## src/rtl/stopwatch_ctrl_if.sv

```systemverilog
// Stopwatch control interface: raw button/switch inputs toward the controller
// and the registered control levels/pulses toward the counter and display.
//   btn_start, btn_lap, speed_sw : raw, asynchronous, bouncy inputs
//   run      : counter enable level
//   clear    : one-cycle pulse that zeroes the counter digits
//   freeze   : display-hold level (lap view)
//   speed_up : synchronized, debounced copy of speed_sw
interface stopwatch_ctrl_if;
  logic btn_start;
  logic btn_lap;
  logic speed_sw;
  logic run;
  logic clear;
  logic freeze;
  logic speed_up;

  modport slave (
    input  btn_start, btn_lap, speed_sw,
    output run, clear, freeze, speed_up
  );

  modport master (
    output btn_start, btn_lap, speed_sw,
    input  run, clear, freeze, speed_up
  );
endinterface

```

## src/rtl/stopwatch_ctrl.sv

```systemverilog
// Stopwatch controller: synchronizes and debounces two push-buttons and a
// slide switch, turns button presses into one-cycle events and runs the
// IDLE/RUNNING/LAP/PAUSED state machine that drives run/freeze/clear.
//   clk   : system clock
//   reset : asynchronous, active-low reset
//   sw    : stopwatch_ctrl_if.slave (raw inputs in, control outputs out)
// Latency: raw button rise -> output change is DEBOUNCE_CYCLES+4 edges;
// speed_sw change -> speed_up is DEBOUNCE_CYCLES+2 edges.

// One input channel: 2-flop synchronizer followed by a stable-level debouncer.
module sw_debounce #(
  parameter int DEBOUNCE_CYCLES = 1_000_000
) (
  input  logic clk,
  input  logic rst_n,
  input  logic raw,
  output logic level
);
  localparam int CW = $clog2(DEBOUNCE_CYCLES + 1);

  logic [1:0]    sync;
  logic [CW-1:0] cnt;
  logic          stable;

  always_ff @(posedge clk or negedge rst_n) begin
    if (!rst_n) begin
      sync   <= '0;
      cnt    <= '0;
      stable <= 1'b0;
    end else begin
      sync <= {sync[0], raw};
      // Any cycle that agrees with the stable level restarts the count, so
      // only an uninterrupted run of DEBOUNCE_CYCLES differing cycles flips it.
      if (sync[1] == stable) begin
        cnt <= '0;
      end else if (cnt == CW'(DEBOUNCE_CYCLES - 1)) begin
        stable <= ~stable;
        cnt    <= '0;
      end else begin
        cnt <= cnt + 1'b1;
      end
    end
  end

  assign level = stable;
endmodule

module stopwatch_ctrl #(
  parameter int DEBOUNCE_CYCLES = 1_000_000
) (
  input  logic             clk,
  input  logic             reset,
  stopwatch_ctrl_if.slave  sw
);
  localparam int NUM_IN = 3;  // 0: start, 1: lap, 2: speed

  typedef enum logic [1:0] {IDLE, RUNNING, LAP, PAUSED} state_t;

  logic [NUM_IN-1:0] raw;
  logic [NUM_IN-1:0] lvl;
  logic [1:0]        lvl_q;
  logic              start_evt, lap_evt;
  state_t            state_q, state_n;
  logic              clr_n;
  logic              run_q, freeze_q, clear_q;

  assign raw = {sw.speed_sw, sw.btn_lap, sw.btn_start};

  for (genvar g = 0; g < NUM_IN; g++) begin : g_db
    sw_debounce #(.DEBOUNCE_CYCLES(DEBOUNCE_CYCLES)) u_db (
      .clk   (clk),
      .rst_n (reset),
      .raw   (raw[g]),
      .level (lvl[g])
    );
  end

  // Press events fire on the stable 0->1 only; holds and releases are silent.
  // lvl_q resets to 0, so a button held through reset reads as a new press.
  always_ff @(posedge clk or negedge reset) begin
    if (!reset) begin
      lvl_q     <= '0;
      start_evt <= 1'b0;
      lap_evt   <= 1'b0;
    end else begin
      lvl_q     <= lvl[1:0];
      start_evt <= lvl[0] & ~lvl_q[0];
      lap_evt   <= lvl[1] & ~lvl_q[1];
    end
  end

  // start_evt is tested first everywhere so a coincident lap_evt is dropped.
  always_comb begin
    state_n = state_q;
    clr_n   = 1'b0;
    case (state_q)
      IDLE: begin
        if (start_evt)    state_n = RUNNING;
        else if (lap_evt) clr_n   = 1'b1;
      end
      RUNNING: begin
        if (start_evt)    state_n = PAUSED;
        else if (lap_evt) state_n = LAP;
      end
      LAP: begin
        if (start_evt)    state_n = PAUSED;
        else if (lap_evt) state_n = RUNNING;
      end
      PAUSED: begin
        if (start_evt) begin
          state_n = RUNNING;
        end else if (lap_evt) begin
          state_n = IDLE;
          clr_n   = 1'b1;
        end
      end
      default: state_n = IDLE;
    endcase
  end

  // Outputs are registered from the next state so they change on the same
  // edge as the state itself.
  always_ff @(posedge clk or negedge reset) begin
    if (!reset) begin
      state_q  <= IDLE;
      run_q    <= 1'b0;
      freeze_q <= 1'b0;
      clear_q  <= 1'b0;
    end else begin
      state_q  <= state_n;
      run_q    <= (state_n == RUNNING) || (state_n == LAP);
      freeze_q <= (state_n == LAP);
      clear_q  <= clr_n;
    end
  end

  assign sw.run      = run_q;
  assign sw.freeze   = freeze_q;
  assign sw.clear    = clear_q;
  assign sw.speed_up = lvl[2];  // debouncer stable level is already a flop
endmodule

```

## src/flat_wrapper.sv

```systemverilog
// flat-port wrapper written by rule: the top's interface ports become plain ports
module stopwatch_ctrl_flat 
#(
  parameter int DEBOUNCE_CYCLES = 1_000_000
)
  (clk, reset, sw_btn_start, sw_btn_lap, sw_speed_sw, sw_run, sw_clear, sw_freeze, sw_speed_up);
  stopwatch_ctrl_if sw_i ();
  input  logic clk;
  input  logic reset;
  input wire logic [$bits(sw_i.btn_start)-1:0] sw_btn_start;
  input wire logic [$bits(sw_i.btn_lap)-1:0] sw_btn_lap;
  input wire logic [$bits(sw_i.speed_sw)-1:0] sw_speed_sw;
  output wire logic [$bits(sw_i.run)-1:0] sw_run;
  output wire logic [$bits(sw_i.clear)-1:0] sw_clear;
  output wire logic [$bits(sw_i.freeze)-1:0] sw_freeze;
  output wire logic [$bits(sw_i.speed_up)-1:0] sw_speed_up;
  assign sw_i.btn_start = sw_btn_start;
  assign sw_i.btn_lap = sw_btn_lap;
  assign sw_i.speed_sw = sw_speed_sw;
  assign sw_run = sw_i.run;
  assign sw_clear = sw_i.clear;
  assign sw_freeze = sw_i.freeze;
  assign sw_speed_up = sw_i.speed_up;
  stopwatch_ctrl #(.DEBOUNCE_CYCLES(DEBOUNCE_CYCLES)) u_core (.clk(clk), .reset(reset), .sw(sw_i));
endmodule
```

## config.mk

```make
export PLATFORM = ihp-sg13g2
export DESIGN_NAME = stopwatch_ctrl_flat
export DESIGN_NICKNAME = d
export VERILOG_FILES = /design/src/rtl/stopwatch_ctrl_if.sv /design/src/rtl/stopwatch_ctrl.sv /design/src/flat_wrapper.sv
export SDC_FILE = /design/constraint.sdc
export NUM_CORES = 1
export LEC_CHECK = 0
export BUFFER_PORTS_ARGS = -buffer_cell sg13g2_buf_4
export CORE_ASPECT_RATIO = 0.7
export CORE_UTILIZATION = 43
export DETAILED_ROUTE_END_ITERATION = 7
export SYNTH_ARGS = -nofsm -noshare
export SYNTH_HDL_FRONTEND = slang
export SYNTH_SLANG_ARGS = --single-unit
```

## constraint.sdc

```tcl
create_clock -name clk -period 1.3 [get_ports clk]
set_input_delay 0.13 -clock clk [delete_from_list [all_inputs] [get_ports clk]]
set_output_delay 0.13 -clock clk [all_outputs]
set_load 0.01 [all_outputs]
```

# ---- Word-level counts from Yosys, hierarchy flattened
# Index checks and enable logic that the tools add are counted.
dict set report classes {
  n_addsub 3
  n_eq_ne 11
  muxes 17
  bitwise_logic 10
  reduce_logical 6
}
# operator n
set op_table {}
lappend op_table {{20-bit 2-to-1 mux} 6}
lappend op_table {{20-bit by 1-bit adder with 20-bit output, second input constant} 3}
lappend op_table {{20-bit equality test, second input constant} 3}
lappend op_table {{2-bit 2-to-1 mux} 7}
lappend op_table {{1-bit inverter} 8}
lappend op_table {{2-bit case mux with 4 select lines} 1}
lappend op_table {{2-bit equality test, second input constant} 3}
lappend op_table {{2-bit AND reduction} 3}
lappend op_table {{2-bit by 1-bit equality test with 1-bit output, second input constant} 2}
lappend op_table {{1-bit equality test} 3}
lappend op_table {{1-bit 2-to-1 mux} 3}
lappend op_table {{1-bit bitwise AND} 2}
lappend op_table {{2-bit logical NOT} 1}
lappend op_table {{2-bit OR reduction} 1}
lappend op_table {{1-bit logical OR} 1}
dict set report word_totals {
  reg_bits 78
  input_bits 5
  out_inout_bits 4
  wordCells 63
}

# ---- Depth between registers and ports, before layout
# Gate-level depths: netlist of the first run.
dict set report depth {
  ltp_word 5
  mapped_depth 6
  depth_no_buf 4
}

# ---- By module
# A second synthesis of the first run with hierarchy kept.
dict set report unflattened {
  hier_cells 352
  area_unflattened_um2 6667.9
}
# module instances cells_each area_each_um2 seq_area_each_um2
set modules_own_cells {}
lappend modules_own_cells {sw_debounce 3 109 2019.4 1126.7}
lappend modules_own_cells {stopwatch_ctrl 1 25 609.6 440.9}

# ---- Worst setup path after synthesis of the first run
# OpenSTA, ideal clock, no wires.
dict set report synth_path {
  kind {register -> register}
  start {register u_core.g_db[0].u_db.cnt[6]}
  end {register u_core.g_db[0].u_db.cnt[17]}
  setup_time_ns 0.125
  arrival_ns 0.971
  required_time_ns 1.175
  setup_slack_ns 0.204
  stages_incl_launch_ff 5
  path_buffers 0
  period_less_slack_ns 1.096
  path_cell_list {dfrbpq_1 > nand4_1 > or4_1 > or3_1 > a21oi_1}
}
dict set report synth_via {
  elab_chain_cells 3
  elab_cells_between_ends 4
  classes_between {1 x add/sub; 1 x eq/ne; 2 x mux}
}
# element line
set synth_rtl {}
lappend synth_rtl {{start, declared} stopwatch_ctrl.sv:22} ;# logic [CW-1:0] cnt;
lappend synth_rtl {{start signal, assigned} stopwatch_ctrl.sv:40} ;# cnt <= cnt + 1'b1;
lappend synth_rtl {{20-bit by 1-bit adder with 20-bit output or 20-bit equality test (tied branches)} {stopwatch_ctrl.sv:40, stopwatch_ctrl.sv:36}}
lappend synth_rtl {{20-bit 2-to-1 mux *} stopwatch_ctrl.sv:36} ;# end else if (cnt == CW'(DEBOUNCE_CYCLES - 1)) begin
lappend synth_rtl {{20-bit 2-to-1 mux *} stopwatch_ctrl.sv:34} ;# if (sync[1] == stable) begin
# Mark *: on every way between the ends. The rest lies on a longest branch, timed or not.
# A chain may end at the register's enable or synchronous reset.

# ---- Worst setup path after layout of the first run
dict set report layout_path {
  start {register u_core.g_db[0].u_db.cnt[1]}
  end {register u_core.g_db[0].u_db.cnt[13]}
}
# The elaborated chain is that of the path after synthesis.

==> results.toml, run 1 <==
[outcome]
status = "finished, violations left"
violations = "fanout limit"

[timing]
drv_fanout = 1
rsz0062_at_grt = "false"
final.period_utilization_pct = 87.5
worst_pin_slew_ns = 0.314
holdWs_ns = 0.0383
setup_viol = 0
tns_ns = 0
slew_headroom_pct = 87.5
fin_skew_ns = 0.00912
report.final.slew_viol_count = 0
finalCriticalPeriod_ns = 1.14
finalHoldViolations = 0
fmax_ghz = 0.879

[finish]
finalNonFillerCells = 403
n_antenna_cell = 0
layout-drive-gt1-share_pct = 7.69
syn2layout_area_growth_pct = 16.6
fin_nets = 408

[floorplanning]
die_y_um = 139
io_pins = 9
fp.dieW_um = 183
die_area_um2 = 25400
nWellTaps = 0
row_count = 27
start_util_pct = 43.8
coreArea_um2 = 15100

[placement]
routabilityCongestion = 0.448
port_buffers = 8
place_hpwl_um = 6440
place_inst = 380

[worst_setup_path]
critPathCaptureType = "register"
cp.arrival_ns = 1.31
setup.worst_path.start = "u_core.g_db[0].u_db.cnt[1]"
required_ns = 1.47
endpoint = "u_core.g_db[0].u_db.cnt[13]"
critPathKind = "register to register"
r2r-end = "u_core.g_db[0].u_db.cnt[13]"
rr_startpoint = "u_core.g_db[0].u_db.cnt[1]"
reg2reg_slack_ns = 0.16
cp-start-kind = "register"
crit_fanout = 7
reg2reg_depth = 6

[synth]
ys_ff_latch = 78
yosys-top-cells-area = "dfrbpq_1 58%, xor2_1 5.5%, nor2_1 5.3%"
yosys_warnings = 1
synth_area_um2 = 6600
synthFlopType = "dfrbpq_1"
synth_cells = 353
ys_seq_area_share_pct = 57.9
yosysMostFrequentCell = "dfrbpq_1"
synth_cell_types = 25
yosysTopAreaCell = "dfrbpq_1"
synth_common_cells = "78 x dfrbpq_1, 48 x nor2_1, 25 x xor2_1"
syn_nets = 358
synth_top_area_share_pct = 57.9
syn_avg_cell_area_um2 = 18.7

[detailed_routing]
drc = 0
wire_per_inst_um = 22.7
finalWirelength_um = 9140
viasPerCell = 6.46
drt_pre_antenna_iters = 4
drtIter0Drc = 148
num_vias = 2605
antenna_left = 0

[grt]
grt-ovfl-total = 0
grt_pass1_vias = 2693
antenna_found_initial = 0
grt_max_degree = 17
grt_usage_pct = 5.33
grt_pass1_wl_um = 15600

[clocking]
root_buffer = "buf_8"
insertion_delay_ns = 0.30
htree_levels = 4
clkSinkCount = 78
path_clk_slew_ns = 0.03
cts_inserted_buffers = 17
ctsLongestPathBuffers = 2
cts_tree = "built"

[worst_hold_path]
hold_path.class = "input port to async pin"

[power]
irDropWorstVdd_mv = 8.18
power.density_nw_per_um2 = 778
leakage_nw = 505

[run]
drv_cap = 0
[timing repair]
action,in CTS,in global routing
setup buffers,0,1
hold endpoints to repair,3,0
gates resized for setup,0,2
endpoints found under the setup margin,0,7
hold buffers,3,0
[flip-flops by register name, indices dropped and copies added, names as in the netlist]
name and cells:
u_core.lap_evt 1, u_core.g_db.u_db.level 3, u_core.sw.freeze 1, u_core.state_q 2
u_core.g_db.u_db.sync 6, u_core.lvl_q 2, u_core.sw.run 1, u_core.g_db.u_db.cnt 60
u_core.sw.clear 1, u_core.start_evt 1
[stage by stage]
stage | area [µm²] | worst slack (ns) | power (mW) | utilization (%)
after floorplan | 6600 | 0.204 | 3.35 | -
after global placement | 6860 | 0.131 | 3.41 | 45.4
after detailed placement | 6860 | 0.0877 | 3.41 | 45.4
after CTS | 7670 | 0.0353 | 6.04 | 50.8
after global routing | 7700 | 0.0311 | 6.15 | 51.0
final | 7700 | 0.163 | 5.99 | 51.0
[report_power, final]
part	total, mW	internal, mW	switching (mW)
sequential	3.29	3.28	0.0174
clock	2.60	1.84	0.757
combinational	0.0942	0.0355	0.0586
[worst max-delay path, stage by stage, from the launching register on]
cell,delay (ns)
dfrbpq_1,0.23
nand4_1,0.15
buf_4,0.12
buf_1,0.12
nor4_1,0.21
xnor2_1,0.13
nor2_1,0.04
[layout make-up]
| type | count | area [µm²] |
|---|---|---|
| inverter | 10 | 54.4 |
| fill | 832 | 7390 |
| multi-input combinational | 253 | 2660 |
| sequential | 78 | 3820 |
| clock buffer | 17 | 749 |
| clock inverter | 2 | 10.9 |
| timing repair buffer | 43 | 408 |
[placed cells by master, fill, tap and decap left out, types with 16 or more instances in the layout]
| cell type | instances |
|---|---|
| dfrbpq_1 | 78 |
| nor2_1 | 48 |
| buf_1 | 29 |
| xor2_1 | 25 |
| nand3_1 | 20 |
| o21ai_1 | 20 |
| nand2_1 | 20 |
| xnor2_1 | 20 |
| a21oi_1 | 19 |
| nand4_1 | 17 |
| buf_16 | 16 |
[layer usage]
metal | routed length, µm | global-route usage (%) | up-vias
Metal3 | 4060 | 8.47 | 30
Metal1 | - | - | 1393
Metal5 | 0 | 0 | -
Metal2 | 4960 | 13.4 | 1182
Metal4 | 131 | 0 | 0
[worst min path at each step]
stage	from	end	cells after the start
2_1_floorplan	sw_btn_start	u_core.g_db[0].u_db.sync[0]	0
3_3_place_gp	u_core.g_db[2].u_db.sync[0]	u_core.g_db[2].u_db.sync[1]	0
3_5_place_dp	u_core.g_db[2].u_db.sync[0]	u_core.g_db[2].u_db.sync[1]	0
4_1_cts	reset	u_core.g_db[0].u_db.cnt[6]	1
5_1_grt	reset	u_core.g_db[0].u_db.cnt[6]	1
6_report	reset	u_core.g_db[0].u_db.cnt[6]	1
[logic make-up after synthesis]
family                    synth area share, %
buffers and inverters                    2.23
AOI/OAI and AO/OA                        5.74
and+or+nand+nor                          23.5
xor gates and xnor gates                 9.89
muxes                                   0.824
DFF                                      57.9
Power figures use the tool's default switching activity.
==> run 2, diff against run 1 <==
--- a/config.mk
+++ b/config.mk
@@ -11,4 +11,5 @@
 export DETAILED_ROUTE_END_ITERATION = 7
 export SYNTH_ARGS = -nofsm -noshare
 export SYNTH_HDL_FRONTEND = slang
+export SYNTH_HIERARCHICAL = 1
 export SYNTH_SLANG_ARGS = --single-unit
==> constraint.sdc (replaced) <==
create_clock -name clk -period 1.05 [get_ports clk]
set_input_delay 0.105 -clock clk [delete_from_list [all_inputs] [get_ports clk]]
set_output_delay 0.105 -clock clk [all_outputs]
set_load 0.01 [all_outputs]
==> results.toml, run 2 <==
[outcome]
status = "finished, violations left"
violations = "fanout limit, setup timing"

[power]
pwr-share-clk_pct = 43.2
leakage_nw = 461
internal_power_mw = 6.41
power.density_nw_per_um2 = 859
pwr-share-seq_pct = 54.6
irDropWorstVdd_mv = 10.1
switchingPower_mw = 1.06
swShare_pct = 14.1
combPwrFrac_pct = 2.2

[grt]
grt_pass1_wl_um = 16400
grt_pass1_vias = 2916
antenna_found_initial = 0
grt_usage_pct = 5.58
grt_max_degree = 17
grt-ovfl-total = 0

[worst_setup_path]
critPathCaptureType = "register"
cp-start-kind = "register"
cp_top_family = "simple AND/OR/NAND/NOR gates"
rr_startpoint = "u_core/g_db[2].u_db/cnt[3]"
cpMaxStageDelayCell = "dfrbpq_1"
cp.arrival_ns = 1.24
reg2reg_slack_ns = -0.02
critPathKind = "register to register"
slowest_delay_ns = 0.18
critPathBufInv = 2
setup.worst_path.start = "u_core/g_db[2].u_db/cnt[3]"
cp_cell_sequence = "buf_2 -> and4_2 -> nand4_1 -> o21ai_1 -> buf_4 -> a21oi_1"
required_ns = 1.22
crit_fanout = 7

[clocking]
cts_inserted_buffers = 17
path_clk_slew_ns = 0.03
root_buffer = "buf_8"
clkSinkCount = 78
htree_levels = 4
insertion_delay_ns = 0.30
ctsLongestPathBuffers = 2
cts_tree = "built"

[placement]
routabilityCongestion = 0.460
port_buffers = 8
place_hpwl_um = 6970
place_inst = 433

[timing]
rsz0062_at_grt = "true"
drv_fanout = 1
holdWs_ns = 0.0367
slew_headroom_pct = 89.2
fin_skew_ns = 0.00704
setup_viol = 4
finalHoldViolations = 0
report.final.slew_viol_count = 0
setup_ws_ns = -0.0187
tns_ns = -0.0370
final.period_utilization_pct = 102
fmax_ghz = 0.936
worst_pin_slew_ns = 0.270
finalCriticalPeriod_ns = 1.07

[finish]
fillers = 782
final_common_cell = "buf_1"
fin_nets = 495
largest_reg_flops = 60
top_register = "u_core/g_db.u_db/cnt"
finalNonFillerCells = 490
final_util_pct = 57.4
n_antenna_cell = 0
layout_common_cells = "81 x buf_1, 65 x dfrbpq_1, 46 x nor2_1"
layout-drive-gt1-share_pct = 22.2
syn2layout_area_growth_pct = 30.3

[detailed_routing]
viasPerCell = 5.71
wire_per_inst_um = 20.8
finalWirelength_um = 10200
num_vias = 2798
drt_pre_antenna_iters = 4
drtIter0Drc = 114
wl_metal3_um = 4770
drc = 0
metal4_wirelength_um = 187
drt-metal2-wl_um = 5220
antenna_left = 0

[synth]
synth_cells = 352
synth_top_area_share_pct = 57.3
yosys-top-cells-area = "dfrbpq_1 57%, xnor2_1 6.5%, nor2_1 6.3%"
syn_nets = 357
synth_cell_types = 26
synthFlopType = "dfrbpq_1"
yosysTopAreaCell = "dfrbpq_1"
synth_common_cells = "78 x dfrbpq_1, 58 x nor2_1, 30 x xnor2_1"
synth_area_um2 = 6670
yosys_warnings = 7
syn_avg_cell_area_um2 = 18.9
yosysMostFrequentCell = "dfrbpq_1"
ys_seq_area_share_pct = 57.3
ys_ff_latch = 78

[run]
drv_cap = 0

[floorplanning]
die_area_um2 = 25600
coreArea_um2 = 15100
die_y_um = 139
nWellTaps = 0
fp.dieW_um = 184
start_util_pct = 44.0
row_count = 27
io_pins = 9

[worst_hold_path]
hold_path.class = "input port to async pin"
## run 2: worst paths after layout
check,endpoint,cells past startpoint
worst max-delay path,u_core/g_db[2].u_db/cnt[17],6
worst min-delay path,u_core/g_db[0].u_db/cnt[10],1
worst max register to register,u_core/g_db[2].u_db/cnt[17],6
worst min register to register,u_core/g_db[2].u_db/sync[1],0
max in group asynchronous,u_core/g_db[2].u_db/cnt[15],3
min in group clk,u_core/g_db[2].u_db/sync[1],0
## run 2: kinds of logic (layout without fill, tap and decap cells)
group	count (synthesis)	count (layout)	synth area share, %
and+or+nand+nor	171	171	23.9
DFF	78	78	57.3
xor gates and xnor gates	46	46	10.0
AOI/OAI and AO/OA	25	25	3.40
buffers and inverters	22	160	2.69
muxes	10	10	2.72
## run 2: metrics by stage
step / area [µm²] / power, mW / setup WS [ns]
finish: 8690 / 7.47 / -0.0187
global route: 8690 / 7.68 / -0.0915
global placement: 7350 / 4.25 / -0.0126
CTS: 8330 / 7.51 / -0.0286
floorplan: 6670 / 4.16 / 0.0548
detailed placement: 7350 / 4.25 / -0.0735
## run 2: cell type report
cell class / count / area (µm²) / area share (%)
flip-flops and latches: 78 / 3840 / 44.2
repair buffers: 128 / 1170 / 13.5
clock buffers: 17 / 749 / 8.62
inverters: 13 / 70.8 / 0.814
multi-input cells: 252 / 2840 / 32.7
clock inverters: 2 / 10.9 / 0.125
## run 2: power groups by stage
stage / Clock, mW / Sequential [mW] / Combinational (mW)
6_report: 3.23 / 4.08 / 0.167
5_1_grt: 3.42 / 4.08 / 0.185
4_1_cts: 3.28 / 4.07 / 0.164
3_5_place_dp: 0 / 4.11 / 0.148
3_3_place_gp: 0 / 4.10 / 0.144
2_1_floorplan: 0 / 4.11 / 0.0431
## run 2: timing repair
action | in CTS | in global routing
setup buffers | 12 | 23
pin swaps | 18 | 41
endpoints found under the setup margin | 21 | 35
resized for setup | 14 | 42
hold buffers | 3 | 0
endpoints found under the hold margin | 3 | 0
## run 2: metal layers
layer | GRT usage, % | vias up | part of all wire [%]
Metal4 | 0 | 0 | 1.8
Metal3 | 9.94 | 34 | 47
Metal2 | 12.6 | 1221 | 51
Metal5 | 0 | - | 0
Metal1 | - | 1543 | -
==> run 3, diff against run 2 <==
==> constraint.sdc (replaced) <==
create_clock -name clk -period 1.1 [get_ports clk]
set_input_delay 0.11 -clock clk [delete_from_list [all_inputs] [get_ports clk]]
set_output_delay 0.11 -clock clk [all_outputs]
set_load 0.01 [all_outputs]
==> results.toml, run 3 (synthesis gave the netlist of run 2 again) <==
[clocking]
clkSinkCount = 78
path_clk_slew_ns = 0.03
insertion_delay_ns = 0.30
cts_inserted_buffers = 17
ctsLongestPathBuffers = 2
root_buffer = "buf_8"
htree_levels = 4
cts_tree = "built"

[finish]
fin_nets = 467
largest_reg_flops = 60
top_register = "u_core/g_db.u_db/cnt"
syn2layout_area_growth_pct = 25.7
finalNonFillerCells = 462
layout_common_cells = "70 x buf_1, 58 x nor2_1, 57 x dfrbpq_1"
final_common_cell = "buf_1"
layout-drive-gt1-share_pct = 18.4
n_antenna_cell = 0

[grt]
grt_pass1_wl_um = 16000
grt_util_metal3_pct = 9.82
grt_max_degree = 17
grt_pass1_vias = 2822
metal4_usage_pct = 0
grtUsagemetal2_pct = 12.3
grt_usage_pct = 5.47
busiest_layer = "Metal2"
antenna_found_initial = 0
grt-ovfl-total = 0

[power]
pwr-share-seq_pct = 54.7
leakage_nw = 477
swShare_pct = 14.2
pwr-share-clk_pct = 43.3
internal_power_mw = 6.12
power_mw = 7.13
switchingPower_mw = 1.01
irDropWorstVdd_mv = 10.8
power.density_nw_per_um2 = 851
combPwrFrac_pct = 2.1

[outcome]
status = "finished, violations left"
violations = "fanout limit"

[timing]
rsz0062_at_grt = "true"
finalHoldViolations = 0
slew_headroom_pct = 91.3
worst_pin_slew_ns = 0.218
tns_ns = 0
report.final.slew_viol_count = 0
drv_fanout = 1
fmax_ghz = 0.911
final.period_utilization_pct = 99.8
setup_viol = 0
finalCriticalPeriod_ns = 1.10
fin_skew_ns = 0.00358

[worst_setup_path]
reg2reg_slack_ns = 0.002
slowest_delay_ns = 0.28
crit_fanout = 7
required_ns = 1.27
cp_top_family = "simple AND/OR/NAND/NOR gates"
cp-start-kind = "register"
critPathCaptureType = "register"
reg2reg_depth = 5
cpMaxStageDelayCell = "or4_1"
rr_startpoint = "u_core/g_db[2].u_db/cnt[2]"
r2r-end = "u_core/g_db[2].u_db/cnt[18]"
cp_cell_sequence = "nand4_1 -> buf_4 -> or4_1 -> or3_1 -> a21oi_1"
cp.arrival_ns = 1.27
critPathKind = "register to register"
critPathBufInv = 1

[floorplanning]
io_pins = 9
nWellTaps = 0
coreArea_um2 = 15100
die_y_um = 139
row_count = 27
start_util_pct = 44.0
fp.dieW_um = 184
die_area_um2 = 25600

[worst_hold_path]
hold_path.class = "input port to async pin"

[placement]
port_buffers = 8
routabilityCongestion = 0.453
place_hpwl_um = 6870
place_inst = 414

[detailed_routing]
wire_per_inst_um = 21.3
drtIter0Drc = 160
finalWirelength_um = 9820
num_vias = 2766
drt_pre_antenna_iters = 4
drc = 0
viasPerCell = 5.99
antenna_left = 0

[run]
drv_cap = 0
run 3: changes by cell type in the layout (fill, tap and decap cells not counted), moves of 8 or more:
cell      before  now
nor2_2        13    1
buf_1         81   70
dfrbpq_2      13   21
nor2_1        46   58
dfrbpq_1      65   57
buf_2         24    9
run 3: layer usage:
| metal | wire (µm) | vias to the layer above |
|---|---|---|
| Metal4 | 184 | 0 |
| Metal5 | 0 | - |
| Metal1 | - | 1484 |
| Metal2 | 4970 | 1243 |
| Metal3 | 4660 | 39 |
run 3: worst reg2reg max path, stage by stage (launching register included):
cell      delay [ns]
dfrbpq_2        0.20
nand4_1         0.14
buf_4           0.13
or4_1           0.28
or3_1           0.16
a21oi_1         0.07
run 3: timing repair:
item | in CTS | in global routing
pin swaps | 4 | 32
setup buffers | 1 | 25
setup endpoints to repair | 9 | 24
resized for setup | 3 | 37
hold buffers | 3 | 0
endpoints found under the hold margin | 3 | 0
run 3: how the worst max path moves through the flow:
stage | from | endpoint | slack [ns] | cells after the start
floorplan | u_core/g_db[0].u_db/cnt[1] | u_core/g_db[0].u_db/cnt[18] | 0.10 | 5
detailed placement | u_core/g_db[2].u_db/cnt[1] | u_core/g_db[2].u_db/cnt[18] | -0.04 | 5
finish | u_core/g_db[2].u_db/cnt[2] | u_core/g_db[2].u_db/cnt[18] | 0.002 | 5
global route | u_core/g_db[2].u_db/cnt[1] | u_core/g_db[2].u_db/cnt[18] | -0.06 | 5
CTS | u_core/g_db[2].u_db/cnt[6] | u_core/g_db[2].u_db/cnt[18] | -0.01 | 5
global placement | u_core/g_db[2].u_db/cnt[11] | u_core/g_db[2].u_db/cnt[17] | 0.01 | 6
run 3: cell type report:
type	instances	area [µm²]
fill	801	6750
clock buffer	17	749
clock inverter	2	10.9
multi-input combinational	252	2750
inverter	13	70.8
sequential	78	3860
timing repair buffer	100	945
run 3: stage by stage:
| stage | utilization [%] | hold slack, ns | cell area (µm²) | setup WS (ns) |
|---|---|---|---|---|
| 2_1_floorplan | - | 0.142 | 6670 | 0.105 |
| 3_3_place_gp | 47.6 | 0.185 | 7200 | 0.0137 |
| 3_5_place_dp | 47.6 | 0.185 | 7200 | -0.0449 |
| 4_1_cts | 53.2 | 0.0118 | 8060 | -0.00971 |
| 5_1_grt | 55.4 | 0.00232 | 8380 | -0.0561 |
| 6_report | 55.4 | 0.0288 | 8380 | 0.00208 |
run 3: power groups by stage:
stage / Combinational (mW) / Sequential (mW) / Clock, mW
global placement: 0.133 / 3.92 / 0
detailed placement: 0.136 / 3.92 / 0
CTS: 0.143 / 3.89 / 3.15
global route: 0.168 / 3.90 / 3.28
floorplan: 0.0411 / 3.93 / 0
finish: 0.149 / 3.90 / 3.09
